`src/rtl/bcd_to_binary.sv`:
```
// Sequential BCD-to-binary converter (reverse double-dabble, one shift per clock).
// Optional invalid-digit detection is enabled by defining BCD_ERR_CHECK_EN.
module bcd_to_binary #(
  parameter int unsigned DIGITS = 4,
  parameter int unsigned BIN_W  = 14
) (
  input  logic                  clk_i,
  input  logic                  reset_n_i,
  input  logic                  start_i,
  input  logic [4*DIGITS-1:0]   bcd_i,
  output logic                  ready_o,
  output logic                  done_o,
  output logic [BIN_W-1:0]      bin_o,
  output logic                  err_o
);

  localparam int unsigned BcdW = 4 * DIGITS;
  localparam int unsigned SrW  = BcdW + BIN_W;
  localparam int unsigned CntW = $clog2(BIN_W + 1);

  typedef enum logic [1:0] {StIdle, StShift, StDone} state_e;

  state_e            state_q, state_d;
  logic [SrW-1:0]    shreg_q, shreg_d;
  logic [CntW-1:0]   cnt_q, cnt_d;
  logic [BIN_W-1:0]  bin_q, bin_d;
  logic              err_q, err_d;
  logic              bad_q, bad_d;
  logic              bad_in;
  logic [SrW-1:0]    adjusted;
  logic [3:0]        nibble;

`ifdef BCD_ERR_CHECK_EN
  always_comb begin
    bad_in = 1'b0;
    for (int i = 0; i < DIGITS; i++) begin
      if (bcd_i[4*i +: 4] > 4'd9) bad_in = 1'b1;
    end
  end
`else
  assign bad_in = 1'b0;
`endif

  // Shift right, then pull every BCD nibble that reached >= 8 back down by 3.
  always_comb begin
    adjusted = shreg_q >> 1;
    nibble   = 4'd0;
    for (int i = 0; i < DIGITS; i++) begin
      nibble = adjusted[BIN_W + 4*i +: 4];
      if (nibble >= 4'd8) adjusted[BIN_W + 4*i +: 4] = nibble - 4'd3;
    end
  end

  always_comb begin
    state_d = state_q;
    shreg_d = shreg_q;
    cnt_d   = cnt_q;
    bin_d   = bin_q;
    err_d   = err_q;
    bad_d   = bad_q;
    unique case (state_q)
      StIdle: begin
        if (start_i) begin
          shreg_d = {bcd_i, {BIN_W{1'b0}}};
          cnt_d   = '0;
          bad_d   = bad_in;
          err_d   = 1'b0;
          state_d = StShift;
        end
      end
      StShift: begin
        if (bad_q) begin
          bin_d   = '0;
          err_d   = 1'b1;
          state_d = StDone;
        end else begin
          shreg_d = adjusted;
          cnt_d   = cnt_q + CntW'(1);
          if (cnt_q == CntW'(BIN_W - 1)) begin
            bin_d   = adjusted[BIN_W-1:0];
            err_d   = 1'b0;
            state_d = StDone;
          end
        end
      end
      StDone: state_d = StIdle;
      default: state_d = StIdle;
    endcase
  end

  always_ff @(posedge clk_i) begin
    if (!reset_n_i) begin
      state_q <= StIdle;
      shreg_q <= '0;
      cnt_q   <= '0;
      bin_q   <= '0;
      err_q   <= 1'b0;
      bad_q   <= 1'b0;
    end else begin
      state_q <= state_d;
      shreg_q <= shreg_d;
      cnt_q   <= cnt_d;
      bin_q   <= bin_d;
      err_q   <= err_d;
      bad_q   <= bad_d;
    end
  end

  assign ready_o = (state_q == StIdle);
  assign done_o  = (state_q == StDone);
  assign bin_o   = bin_q;
  assign err_o   = err_q;

endmodule
```
`config.mk`:
```
export PLATFORM = ihp-sg13g2
export DESIGN_NAME = bcd_to_binary
export DESIGN_NICKNAME = d
export VERILOG_FILES = /design/src/rtl/bcd_to_binary.sv
export SDC_FILE = /design/constraint.sdc
export NUM_CORES = 1
export LEC_CHECK = 0
export BUFFER_PORTS_ARGS = -buffer_cell sg13g2_buf_2
export CAP_MARGIN = 15
export CELL_PAD_IN_SITES_DETAIL_PLACEMENT = 0
export CELL_PAD_IN_SITES_GLOBAL_PLACEMENT = 1
export CORE_AREA = 25 25 140 143
export CTS_BUF_LIST = sg13g2_buf_8 sg13g2_buf_16
export CTS_CLUSTER_SIZE = 6
export DETAILED_ROUTE_END_ITERATION = 6
export DIE_AREA = 0 0 165 168
export PLACE_DENSITY_LB_ADDON = 0.1
export SYNTH_ARGS = -nofsm -noshare
export SYNTH_HDL_FRONTEND = slang
export SYNTH_SLANG_ARGS = --single-unit
```
`constraint.sdc`:
```
create_clock -name clk_i -period 2 [get_ports clk_i]
set_clock_uncertainty 0.2 [all_clocks]
set_input_delay 0.2 -clock clk_i [delete_from_list [all_inputs] [get_ports clk_i]]
set_output_delay 0.2 -clock clk_i [all_outputs]
set_load 0.01 [all_outputs]
```
# Word-level counts from Yosys, hierarchy flattened
# Cells that the tools add are included.
# Widths: inputs -> output; s select.
[totals]
register_bits = 51
latchBits = 0
ram_bits = 0
rom_bits = 0
in_bits = 19
out_inout_bits = 17
word_cells = 40
memories = 0
[classes]
add_sub_neg = 5
n_mul = 0
div = 0
order_cmp = 4
n_eq_ne = 5
shift = 0
mux = 15
bitwise_logic = 0
n_reduce_logical = 6
[ops]
columns = ["operator", "count"]
rows = [
  ["$pmux 30 s2", 1],
  ["$mux 30", 1],
  ["$mux 4", 5],
  ["$mux 14", 1],
  ["$ge 4x4->1 const B", 3],
  ["$sub 4x2->4 const B", 3],
  ["$pmux 4 s2", 1],
  ["$reduce_and 2->1", 3],
  ["$add 4x1->4 const B", 1],
  ["$eq 4x4->1 const B", 1],
  ["$ge 3x4->1 const B", 1],
  ["$mux 2", 2],
  ["$ne 2x2->1 const B", 2],
  ["$pmux 2 s2", 1],
  ["$sub 3x2->4 const B", 1],
  ["$reduce_and 3->1", 1],
  ["$eq 2x1->1 const B", 1],
  ["$eq 2x2->1 const B", 1],
  ["$logic_not 2->1", 1],
  ["$mux 1", 2],
  ["$pmux 1 s2", 1],
  ["$reduce_bool 2->1", 1],
]

# Logic depth before layout (Yosys ltp)
# Gate-level depths: netlist of the first run.
[depth]
depth_word = 3
depth_mapped = 7
mapped_depth_nobuf = 4

# Least setup slack after synthesis of the first run
# Ideal clock, no wire load.
[synth_path]
kind = "reg-to-reg"
startpoint = "register state_q[1]"
endpoint = "register bin_q[11], in the netlist bin_o[11]"
setup_time_ps = 126
arrival_time_ps = 766
required_time_ps = 1674
slack_ps = 908
path_stages_with_launch = 8
path_buffers = 3
period_less_slack_ps = 1092
cell_sequence = "dfrbpq_1 > buf_4 > nand2b_1 > nor4_2 > buf_2 > buf_8 > nand2_1 > a21oi_1"
[synth_via]
elab_chain_cells = 2
[synth_rtl]
columns = ["item", "line_no", "source"]
rows = [
  ["start, declared", "23", "state_e state_q, state_d;"],
  ["start signal, assigned", "93", "state_q <= StIdle;"],
  ["start signal, assigned", "100", "state_q <= state_d;"],
  ["$eq 2x1->1", "61", "unique case (state_q)"],
  ["$reduce_and 2->1 (no line)", "n/a", ""],
  ["end signal, assigned", "103", "bin_q <= bin_d;"],
  ["end, declared", "26", "logic [BIN_W-1:0] bin_q, bin_d;"],
]
# No other way between the ends.
# A chain may end at the register's enable or synchronous reset.

# Worst setup path after layout of the first run
[layout_path]
startpoint = "register state_q[1]"
endpoint = "register shreg_q[6]"
[layout_via]
elab_chain_cells = 3
elab_cells_between_ends = 6
classes_between = "eq/ne: 2; mux: 1; reduce/logical: 3"
[layout_rtl]
columns = ["item", "line_no", "source"]
rows = [
  ["$eq 2x1->1 or $logic_not 2->1 (tied branches)", "61", ""],
  ["$reduce_bool 2->1 (no line) or $ne 2x2->1 (tied branches)", "n/a", ""],
  ["$reduce_and 2->1 (no line)", "n/a", ""],
  ["end signal, assigned", "101", "shreg_q <= shreg_d;"],
  ["end, declared", "24", "logic [SrW-1:0] shreg_q, shreg_d;"],
]
# Several ways; a longest one is shown, not always the timed one.

==> results.txt, run 1 <==
- The run finished with clean final reports.
- Along the worst path, the maximum fanout reaches 7.
- For the worst setup path, the data arrival time is 1.39 ns.
- The detailed router finished its first iteration with 117 violations.
* Most used flip-flop cell after synthesis: sg13g2_dfrbpq_1
- Once the clock tree was built, the resizer swapped 0 gates to a different size.
* Worst setup startpoint: state_q[1]
* Max transition margin: 79.4%
- Hold is met by between 0.009 and 0.01 ns.
* # hold bufs at CTS: 0
- Synthesized area: 4470 um2
- Power spread over the standard cell area amounts to slightly below 400 nW/um2.
- Average footprint of a synthesized cell: roughly 17 um2
* Final Slew Violations: 0
* Synth Register Bits: between 40 and 50
- Proportion of layout cells with a drive suffix above 1: 12.4%
- Worst min path class: in2reg
- Number of instances in the synthesized netlist: 269
- Number of max-cap violations: 0
- The floorplan step set the die height to 168 um.
- Area overhead of the layout relative to synthesis: 20.0%
- In this run the critical register-to-register path is launched from state_q[1].
- Of the post-synthesis cell area, the dominant cell type holds between 50% and 60%.
* Part of the total power dissipated in the clock network: 28.3%
- Global routing used 4.52% of the available tracks.
- The later pin in the worst-skew pair is clocked with a latency of ~0.17 ns.
* Count of boundary I/O pins: 36
* Post-Route WL: 8580 um
- For the finished layout, the period the worst path requires is 1.54 ns.
* Initial cell density of the core: roughly a third
- Endpoint of the lowest-slack register-to-register path: shreg_q[6]
- Global route total overflow: 0
* Number of clock buffers inserted by TritonCTS: 9
- Reported leakage power: just under 500 nW
- Derived from the worst setup path, the maximum achievable clock frequency is 651 MHz.
- Of the total power, the share spent switching nets is about 17%.
* Slack of the worst reg-to-reg path: between 0.4 and 0.5 ns
- The longest clock path from root to sink contains 2 buffers.
* Vias in the first global route: around 2.2k
* Net switching component of the power: 0.000355 W
* Final-layout setup total negative slack: 0 ns
- Setup CP Type: reg2reg
- Detailed-router iteration count before antenna repair: 4
* Die span in x: about 170 um
- In this run the core area contains 30 standard-cell rows.
* Leading cell types by total area after synthesis: sg13g2_dfrbpq_1, sg13g2_a21oi_1, sg13g2_nand2b_1
* Drt wl/cell: 23.1 um
* Number of distinct library cells after synthesis: 33
- Post-layout nets: just under 400
- The die covers 27700 um2.
* Final core utilization: 41.5%
- Critical Path RT: 1.85 ns
* CP endpoint kind: flip-flop
* Fraction of power consumed by combinational cells: 6.1%
- The initial antenna violation count is 0.
* Capture point of the worst path: shreg_q[6]
* Number of well taps: 0
* Clock root buffer master: sg13g2_buf_8
* Post-route cell area: 5370 um2
- Biggest area consumer among synthesized cells: sg13g2_dfrbpq_1
- TritonCTS built the clock tree.
- Clock-pin slew on the worst setup and hold paths: roughly 0.03 ns
* Number of I/O port buffers: 34
- For the worst flop-to-flop path, the logic depth is 6.
* Synth warn: 1
- By area, the combinational part of the netlist is dominated by simple AND/OR/NAND/NOR gates.
- Number of hold violations in the final report: 0
- Pins over their fanout limit: 0
- Entering global routing, the biggest net connects 9 pins.
- The floorplan step defined a core boundary enclosing 13000 um2.
* Global-route wire length before repair: 13900 um
- Average via count per standard cell: 5.42
* Remaining number of nets flagged by the antenna check after routing: 0
- The wire-length estimate of the detail-placed layout is between 6000 and 7000 um.
* Final GP Congestion: approximately 0.46
- Post-CTS setup buffer count: 0
- The synthesized netlist devotes between 15 and 20% of its cell area to compound gates.
- Share of cell area taken by muxes after synthesis: 0.811%
- 0 antenna diodes ended up in the layout.
- Clock Sink Count: 49
- # H-tree levels: 3
* Category of the worst setup path launch point: flip-flop
- In the routed design, unresolved DRC markers number 0.
- Xor/xnor share of the synthesized area: 1.95%
- Total of endpoints with negative setup slack in the final report: 0
* Dpl cell area: just over 5000 um2
- The detailed router placed ~2.0k vias in this run.
- Worst Tran Pin Value: 0.516 ns
- Setup repair after global routing left no endpoint under its margin.
- Dividing the final minimum period by the clock period gives 76.8%.
* Simple-gate portion of the synthesized area: 21.8%
* Worst IR drop on VDD: around 4 mV
* Internal power summed over all cells: 0.00175 W
- Post-synthesis sequential area ratio: 53.7%
* Sequential share of power: 65.6%
==> worst max-delay path, cell delays in order (launching register included) <==
cell             delay [ns]
sg13g2_dfrbpq_1        0.21
sg13g2_buf_1           0.15
sg13g2_inv_1           0.16
sg13g2_o21ai_1         0.26
sg13g2_buf_1           0.26
sg13g2_a22oi_1         0.11
sg13g2_nor2_1          0.06
==> synth_stat cells, drive strengths merged (3+ instances only) <==
cell type	count
dfrbpq	49
a21oi	29
inv	7
a22oi	15
nand3	12
xor2	3
buf	19
nand3b	3
xnor2	3
nand2	31
a221oi	8
nand2b	28
o21ai	14
a21o	5
and2	4
nor2	24
==> how the worst min path moves through the flow <==
stage / cells past startpoint / start / to
finish: 3 / bcd_i[15] / shreg_q[29]
global route: 3 / bcd_i[15] / shreg_q[29]
CTS: 3 / bcd_i[15] / shreg_q[29]
detailed placement: 2 / shreg_q[1] / bin_o[0]
global placement: 2 / cnt_q[3] / cnt_q[3]
floorplan: 2 / shreg_q[1] / bin_o[0]
==> final cells by class <==
type / instances / area (um2)
Inverter: 7 / 38.1
Clock buffer: 9 / 212
Timing Repair Buffer: 58 / 483
Multi-Input combinational cell: 192 / 1840
Clock inverter: 7 / 38.1
Tie cell: 50 / 363
Fill cell: 827 / 7580
Sequential cell: 49 / 2400
==> power groups by stage <==
stage | Sequential (W) | Clock, W | Combinational (W)
after floorplan | 0.00139 | 0 | 0.0000915
after global placement | 0.00140 | 0 | 0.000128
after detailed placement | 0.00140 | 0 | 0.000128
after CTS | 0.00138 | 0.000625 | 0.000128
after global routing | 0.00139 | 0.000657 | 0.000148
final | 0.00138 | 0.000597 | 0.000129
==> flip-flops by register name (all words and copies together) (netlist names) <==
signal   cells
shreg_q     29
cnt_q        4
state_q      2
bin_o       14
==> stage by stage <==
| step | setup slack [ns] | instances | total power (W) |
|---|---|---|---|
| finish | 0.464 | 372 | 0.00211 |
| global route | 0.288 | 372 | 0.00219 |
| detailed placement | 0.457 | 356 | 0.00152 |
| global placement | 0.460 | 356 | 0.00152 |
| CTS | 0.456 | 372 | 0.00214 |
| floorplan | 0.908 | 317 | 0.00148 |
==> cell families after synthesis <==
group,count (synthesis)
compound gates,71
xor+xnor,6
buf+inv,26
flops,49
mux,2
other cells,2
simple gates,113
==> cells in the final DEF, fill, tap and decap left out, types with 2 or more instances in the layout <==
cell type        instances
sg13g2_mux2_1            2
sg13g2_buf_1            24
sg13g2_inv_1            14
sg13g2_xor2_1            3
sg13g2_o21ai_1          14
sg13g2_nand4_1           2
sg13g2_nand2b_1         28
sg13g2_nand2_1          31
sg13g2_a21o_1            5
sg13g2_nand3b_1          3
sg13g2_nor2_1           24
sg13g2_dfrbpq_1         49
sg13g2_tiehi            49
sg13g2_a21oi_1          28
sg13g2_a221oi_1          8
sg13g2_buf_2            34
sg13g2_xnor2_1           3
sg13g2_and2_1            4
sg13g2_a22oi_1          15
sg13g2_nand3_1          12
sg13g2_buf_8             9
==> layer usage <==
layer / track usage [%] / share of wire (%) / routed length [um] / vias up
Metal2: 10.9 / 52 / 4460 / 879
Metal4: 0 / 0.98 / 84 / 0
Metal5: 0 / 0 / 0 / -
Metal1: - / - / - / 1126
Metal3: 7.52 / 47 / 4030 / 12
No activity file was read; power rests on OpenSTA's default activity.
==> run 2: changes to the inputs <==
==> constraint.sdc (replaced) <==
create_clock -name clk_i -period 1.27 [get_ports clk_i]
set_clock_uncertainty 0.2 [all_clocks]
set_input_delay 0.127 -clock clk_i [delete_from_list [all_inputs] [get_ports clk_i]]
set_output_delay 0.127 -clock clk_i [all_outputs]
set_load 0.01 [all_outputs]
==> results.txt, run 2 (synthesis results as in run 1) <==
- Period Utilization, post-route: 94.0% (+17 points)
- The number of nets with antenna violations after routing came to 0 (unchanged).
* Flip-flop count of the largest register after layout: 29 (unchanged)
- Category of the worst setup path launch point: flip-flop
- Worst IR drop on VDD: 15.8 mV (+300%)
* Proportion of layout cells with a drive suffix above 1: 16.5% (+4.1 points)
- The global-route wire length before repair is 14200 um (+2.3%).
- The area of the multi-input gates is 1840 um2 (unchanged).
* Setup CP Type: reg2reg
- GRT Util Overall: 4.54% (+0.025 points)
- Clock latency on the worst-skew pair: 0.17 ns (about the same)
* Initial antenna violation count: 0 (unchanged)
* Total power: 0.00336 W (+59%)
- The die outline width is 165 um (unchanged).
- Via count: 2076 (+2.9%)
- The detailed-route vias per instance came to 5.18 (-4.5%).
- The largest net degree at the start of global routing was 9 (unchanged).
- The tree is rooted in a sg13g2_buf_8.
- Post-layout nets: 415 (+7.5%)
- The critical path required time was 1.12 ns (-0.73 ns).
- The core utilization of the finished layout was 44.6% (+3.1 points).
- Run status: completed
- The Metal2 routed wirelength after detailed routing is 4730 um (+6.0%).
* Vert. Die Dim: 168 um (unchanged)
- Detailed router's first-iteration violation count: 88 (-25%)
- Part of the total power dissipated in the clock network: 28.0% (-0.3 points)
- Drt wl/cell: 22.1 um (-4.2%)
- The arrival time at the worst endpoint is 1.04 ns (-0.35 ns).
- The total Metal4 wirelength after detailed routing came to 76 um (-9.5%).
* Total length of routed Metal3 wires: 4050 um (+0.32%)
- Clock tree from TritonCTS: done
* Pwr Density: 583 nW/um2 (+48%)
- Internal power summed over all cells: 0.00280 W (+60%)
* Inserted Diodes: 0 (unchanged)
* Post-Route WL: 8860 um (+3.2%)
- Final critical path time including I/O delays and setup: 1.19 ns (-0.343 ns)
- Relative to the synthesized area, the layout overhead comes to 29.1%.
- Detailed-router iteration count before antenna repair: 4 (unchanged)
- Number of clock buffers inserted by TritonCTS: 9 (unchanged)
- Leaving out fill and tap cells, the most frequent cells in the layout are sg13g2_dfrbpq_1, sg13g2_tiehi, sg13g2_buf_2.
- The number of primary I/O pins was 36 (unchanged).
* Worst min path class: in2reg
- Post-Place Worst Slack: 0.0437 ns (-0.413 ns)
* Residual DRC: 0 (unchanged)
- Net switching component of the power: 0.000566 W (+59%)
- The sink count of the clock tree was 49 (unchanged).
* Final-layout setup total negative slack: 0 ns (unchanged)
- The number of max-cap violations came to 0 (unchanged).
- The post-route worst setup slack came to 0.0766 ns (-0.387 ns).
- The relative contribution of sequential cells to total power was 64.6% (-1.0 points).
* Peak Freq: 838 MHz (+29%)
* Site row count: 30 (unchanged)
* CP endpoint kind: flip-flop
- Final GP Congestion: 0.457 (+0.22%)
- Core Box Area: 13000 um2 (unchanged)
* Total of endpoints with negative setup slack in the final report: 0 (unchanged)
- Max transition margin: 92.9% (+13 points)
- Global route total overflow: 0 (unchanged)
- The detailed-placement wirelength estimate came to 6860 um (+6.0%).
- Register with the highest flop count: shreg_q
- The largest driver fanout on the critical path came to 7 (unchanged).
* Net switching share of the total power: 16.8% (-0.020 points)
- The sequential standard cell area came to 2400 um2 (unchanged).
- The count of endpoints failing hold in the final timing report is 0 (unchanged).
- Die outline area: 27700 um2 (unchanged)
- Fraction of power consumed by combinational cells: 7.4% (+1.3 points)
* Initial cell density of the core: 34.5% (unchanged)
- # H-tree levels: 3 (unchanged)
* Number of filler cells placed in the layout: 822 (-0.60%)
- The number of buffer cells added on primary ports was 34 (unchanged).
- The total leakage power was 471 nW (-3.9%).
- The slew of the pin with the lowest slew margin was 0.179 ns (-0.338 ns).
- Number of well taps: 0 (unchanged)
- Final Slew Violations: 0 (unchanged)
- Buffer depth of the longest clock path: 2 (unchanged)
- Clock-pin slew on the worst setup and hold paths: 0.03 ns (about the same)
- The number of global-route vias before repair was 2239 (+3.2%).
- Pins over their fanout limit: 0 (unchanged)
run 2: cell count changes in the layout (fill, tap and decap cells not counted):
| cell | before | now |
|---|---|---|
| sg13g2_buf_1 | 24 | 26 |
| sg13g2_buf_8 | 9 | 14 |
| sg13g2_buf_2 | 34 | 45 |
| sg13g2_dlygate4sd3_1 | 0 | 7 |
| sg13g2_buf_4 | 0 | 4 |
run 2: critical path, cell delays in order (launching register included):
cell and delay, ns:
sg13g2_dfrbpq_1 0.21, sg13g2_nand2b_1 0.13, sg13g2_nor4_2 0.16, sg13g2_buf_8 0.14
sg13g2_buf_1 0.09, sg13g2_nand2_1 0.06, sg13g2_a21oi_1 0.07
run 2: path summary, 6_finish.rpt:
check	startpoint	end	slack [ns]	depth (start not counted)
worst min-delay path	bcd_i[2]	shreg_q[16]	0.01	4
worst min register to register	shreg_q[1]	bin_o[0]	0.10	2
worst max-delay path	state_q[1]	bin_o[2]	0.08	6
worst max register to register	state_q[1]	bin_o[2]	0.08	6
run 2: through the flow:
step	hold slack (ns)	cells	instance area, um2
after global routing	0.0216	401	5780
after floorplan	0.0353	317	4820
after detailed placement	0.0899	375	5350
after global placement	0.0837	375	5350
after CTS	0.00544	398	5720
final	0.0145	401	5780
run 2: what timing repair did:
action,in CTS,in global routing
gates resized for setup,0,7
hold buffers,7,0
endpoints found under the hold margin,7,0
endpoints found under the setup margin,0,27
setup buffers,0,3
run 2: area by class of cell:
type,instances,area share [%]
tie cells,50,6.28
multi-input cells,192,31.8
inverters,7,0.660
flip-flops and latches,49,41.6
clock inverters,7,0.660
repair buffers,87,15.4
clock buffers,9,3.68
run 2: routing by layer:
metal   track usage (%)  part of all wire, %  vias up
Metal1                -                    -     1183
Metal2             10.7                   53      879
Metal3             7.76                   46       12
Metal4                0                 0.86        2
Metal5                0                0.023        -
run 2: power by group through the flow:
| stage | Clock [W] | Combinational [W] | Sequential (W) |
|---|---|---|---|
| finish | 0.000942 | 0.000249 | 0.00217 |
| detailed placement | 0 | 0.000225 | 0.00220 |
| global route | 0.00102 | 0.000283 | 0.00218 |
| global placement | 0 | 0.000226 | 0.00219 |
| CTS | 0.000967 | 0.000238 | 0.00217 |
| floorplan | 0 | 0.000144 | 0.00219 |
==> run 3: changes to the inputs <==
--- a/config.mk
+++ b/config.mk
@@ -9,11 +9,11 @@
 export CAP_MARGIN = 15
 export CELL_PAD_IN_SITES_DETAIL_PLACEMENT = 0
 export CELL_PAD_IN_SITES_GLOBAL_PLACEMENT = 1
-export CORE_AREA = 25 25 140 143
+export CORE_AREA = 25 25 186 109
 export CTS_BUF_LIST = sg13g2_buf_8 sg13g2_buf_16
 export CTS_CLUSTER_SIZE = 6
 export DETAILED_ROUTE_END_ITERATION = 6
-export DIE_AREA = 0 0 165 168
+export DIE_AREA = 0 0 211 134
 export PLACE_DENSITY_LB_ADDON = 0.1
 export SYNTH_ARGS = -nofsm -noshare
 export SYNTH_HDL_FRONTEND = slang
==> results.txt, run 3 (synthesis results as in run 1) <==
- The number of remaining DRC errors is 0 (unchanged).
- The standard cell core area was 12700 um2 (-1.8%).
- The number of flip-flops under the largest register name is 29 (unchanged).
* Global routing usage on Metal4: 0% (unchanged)
* Die outline area: 28300 um2 (+2.0%)
* CP endpoint kind: flip-flop
* Die span in x: 211 um (+28%)
* Grt peak-use layer: Metal2
- The number of nets with antenna violations after routing is 0 (unchanged).
- Max transition margin: 90.8% (-2.1 points)
- Post-layout nets: 406 (-2.2%)
- The Metal2 track demand over resource was 9.97% (-0.71 points).
- Inserted Diodes: 0 (unchanged)
- Clock Sink Count: 49 (unchanged)
- The maximum count of clock buffers along a single path came to 2 (unchanged).
- Vert. Die Dim: 134 um (-20%)
* Final Slew Violations: 0 (unchanged)
* Post-Place Worst Slack: 0.0353 ns (-0.00841 ns)
- Clock latency on the worst-skew pair: 0.18 ns (about the same)
- Worst path arrival time: 1.07 ns (+0.03 ns)
- Period Utilization, post-route: 95.0% (+0.98 points)
- Proportion of layout cells with a drive suffix above 1: 18.4% (+1.9 points)
* Vias in the first global route: 2203 (-1.6%)
* Number of max-cap violations: 0 (unchanged)
- Total of endpoints with negative setup slack in the final report: 0 (unchanged)
- Number of well taps: 0 (unchanged)
- The worst setup path is launched from an input port.
- Worst Tran Pin Value: 0.230 ns (+0.0514 ns)
- Setup repair after global routing missed its margin: false
- Final-layout setup total negative slack: 0 ns (unchanged)
- Post-route cell area: 5670 um2 (-1.8%)
* Critical Path RT: 1.13 ns (about the same)
- Drt wl/cell: 22.5 um (+1.9%)
- Register with the highest flop count: shreg_q
- The total leakage power is 462 nW (-2.0%).
- # H-tree levels: 3 (unchanged)
- The initial antenna violation count is 0 (unchanged).
- Area overhead of the layout relative to synthesis: 26.7%
- TritonCTS built the clock tree.
- Pin count of the biggest net entering global routing: 9 (unchanged)
- The global-route wire length before repair came to 13900 um (-2.2%).
* Clock-pin slew on the worst setup and hold paths: 0.03 ns (about the same)
* Highest-count cells in the layout ignoring fill and taps: sg13g2_tiehi, sg13g2_buf_2, sg13g2_dfrbpq_1
* Number of clock buffers inserted by TritonCTS: 9 (unchanged)
- The internal reg-to-reg setup slack was 0.08 ns (about the same).
- Worst min path class: in2reg
* Worst IR drop on VDD: 14.4 mV (-8.8%)
- Peak fanout along the critical path: 8 (+1)
- Routed length on Metal2: 4460 um (-5.6%)
- The cell area after placement was 5270 um2 (-1.5%).
* Detailed-router iteration count before antenna repair: 4 (unchanged)
- Run status: completed
- Metal4 Routed Length: 49 um (-36%)
- The routability congestion estimate from global placement was 0.489 (+6.9%).
- The detailed-placement wirelength estimate was 6750 um (-1.6%).
- The Metal3 demand-to-capacity share in global routing was 7.64% (-0.12 points).
* Setup CP Type: in2reg
- The power per cell area is 593 nW/um2 (+1.8%).
- The routed length on Metal3 is 4310 um (+6.5%).
- Post-Route WL: 8820 um (-0.36%)
* Count of boundary I/O pins: 36 (unchanged)
* Detailed router's first-iteration violation count: 69 (-22%)
* Initial cell density of the core: 35.2% (+0.62 points)
- Final critical path time including I/O delays and setup: 1.21 ns (+0.0125 ns)
- Site row count: 21 (-30%)
- The remaining global-route overflow is 0 (unchanged).
* Setup slack of the critical path after layout: 0.0641 ns (-0.0125 ns)
- The detailed-route vias per instance is 5.30 (+2.4%).
* Pins over their fanout limit: 0 (unchanged)
* Number of I/O port buffers: 34 (unchanged)
* Clock root buffer master: sg13g2_buf_8
- Via count: 2079 (+0.14%)
* Number of hold violations in the final report: 0 (unchanged)
- GRT Util Overall: 4.34% (-0.21 points)
* Peak Freq: 829 MHz (-1.0%)
run 3: timing repair:
action                     4_1_cts  5_1_grt
cloned                           0        0
setup buffers                    0        4
hold endpoints to repair         7        0
resized for setup                2       12
hold buffers                     5        0
pin swaps                        0        2
setup endpoints to repair        1       28
run 3: cell type report:
cell class	count	area [um2]
fill	796	7060
sequential	49	2410
multi-input combinational	192	1850
timing repair buffer	78	764
tie	50	363
clock buffer	9	212
clock inverter	7	38.1
inverter	7	38.1
run 3: per-stage QoR:
stage	util (%)	total power (W)	hold WS, ns	instances
after floorplan	-	0.00233	0.0353	317
after global placement	41.4	0.00241	0.0860	367
after detailed placement	41.4	0.00241	0.0933	367
after CTS	44.1	0.00338	0.000220	388
after global routing	44.6	0.00349	0.00720	392
final	44.6	0.00336	0.0111	392
run 3: worst paths after layout:
path,cells past startpoint,endpoint,startpoint
max,6,shreg_q[2],reset_n_i
min,3,shreg_q[25],bcd_i[11]
max reg2reg,6,shreg_q[2],state_q[0]
min reg2reg,2,bin_o[1],bin_o[1]
run 3: critical path, stage by stage:
cell and delay [ns]:
sg13g2_dlygate4sd3_1 0.36, sg13g2_buf_2 0.11, sg13g2_inv_1 0.15, sg13g2_buf_2 0.18, sg13g2_buf_8 0.11, sg13g2_nor2_1 0.04
run 3: report_power, final:
| group | internal (W) | total [W] | switching (W) |
|---|---|---|---|
| sequential | 0.00214 | 0.00218 | 0.0000327 |
| combinational | 0.000106 | 0.000234 | 0.000128 |
| clock | 0.000538 | 0.000951 | 0.000413 |
run 3: layer usage:
layer | vias up | share of wire, %
Metal2 | 915 | 51
Metal3 | 9 | 49
Metal1 | 1155 | -
Metal4 | 0 | 0.56
Metal5 | - | 0
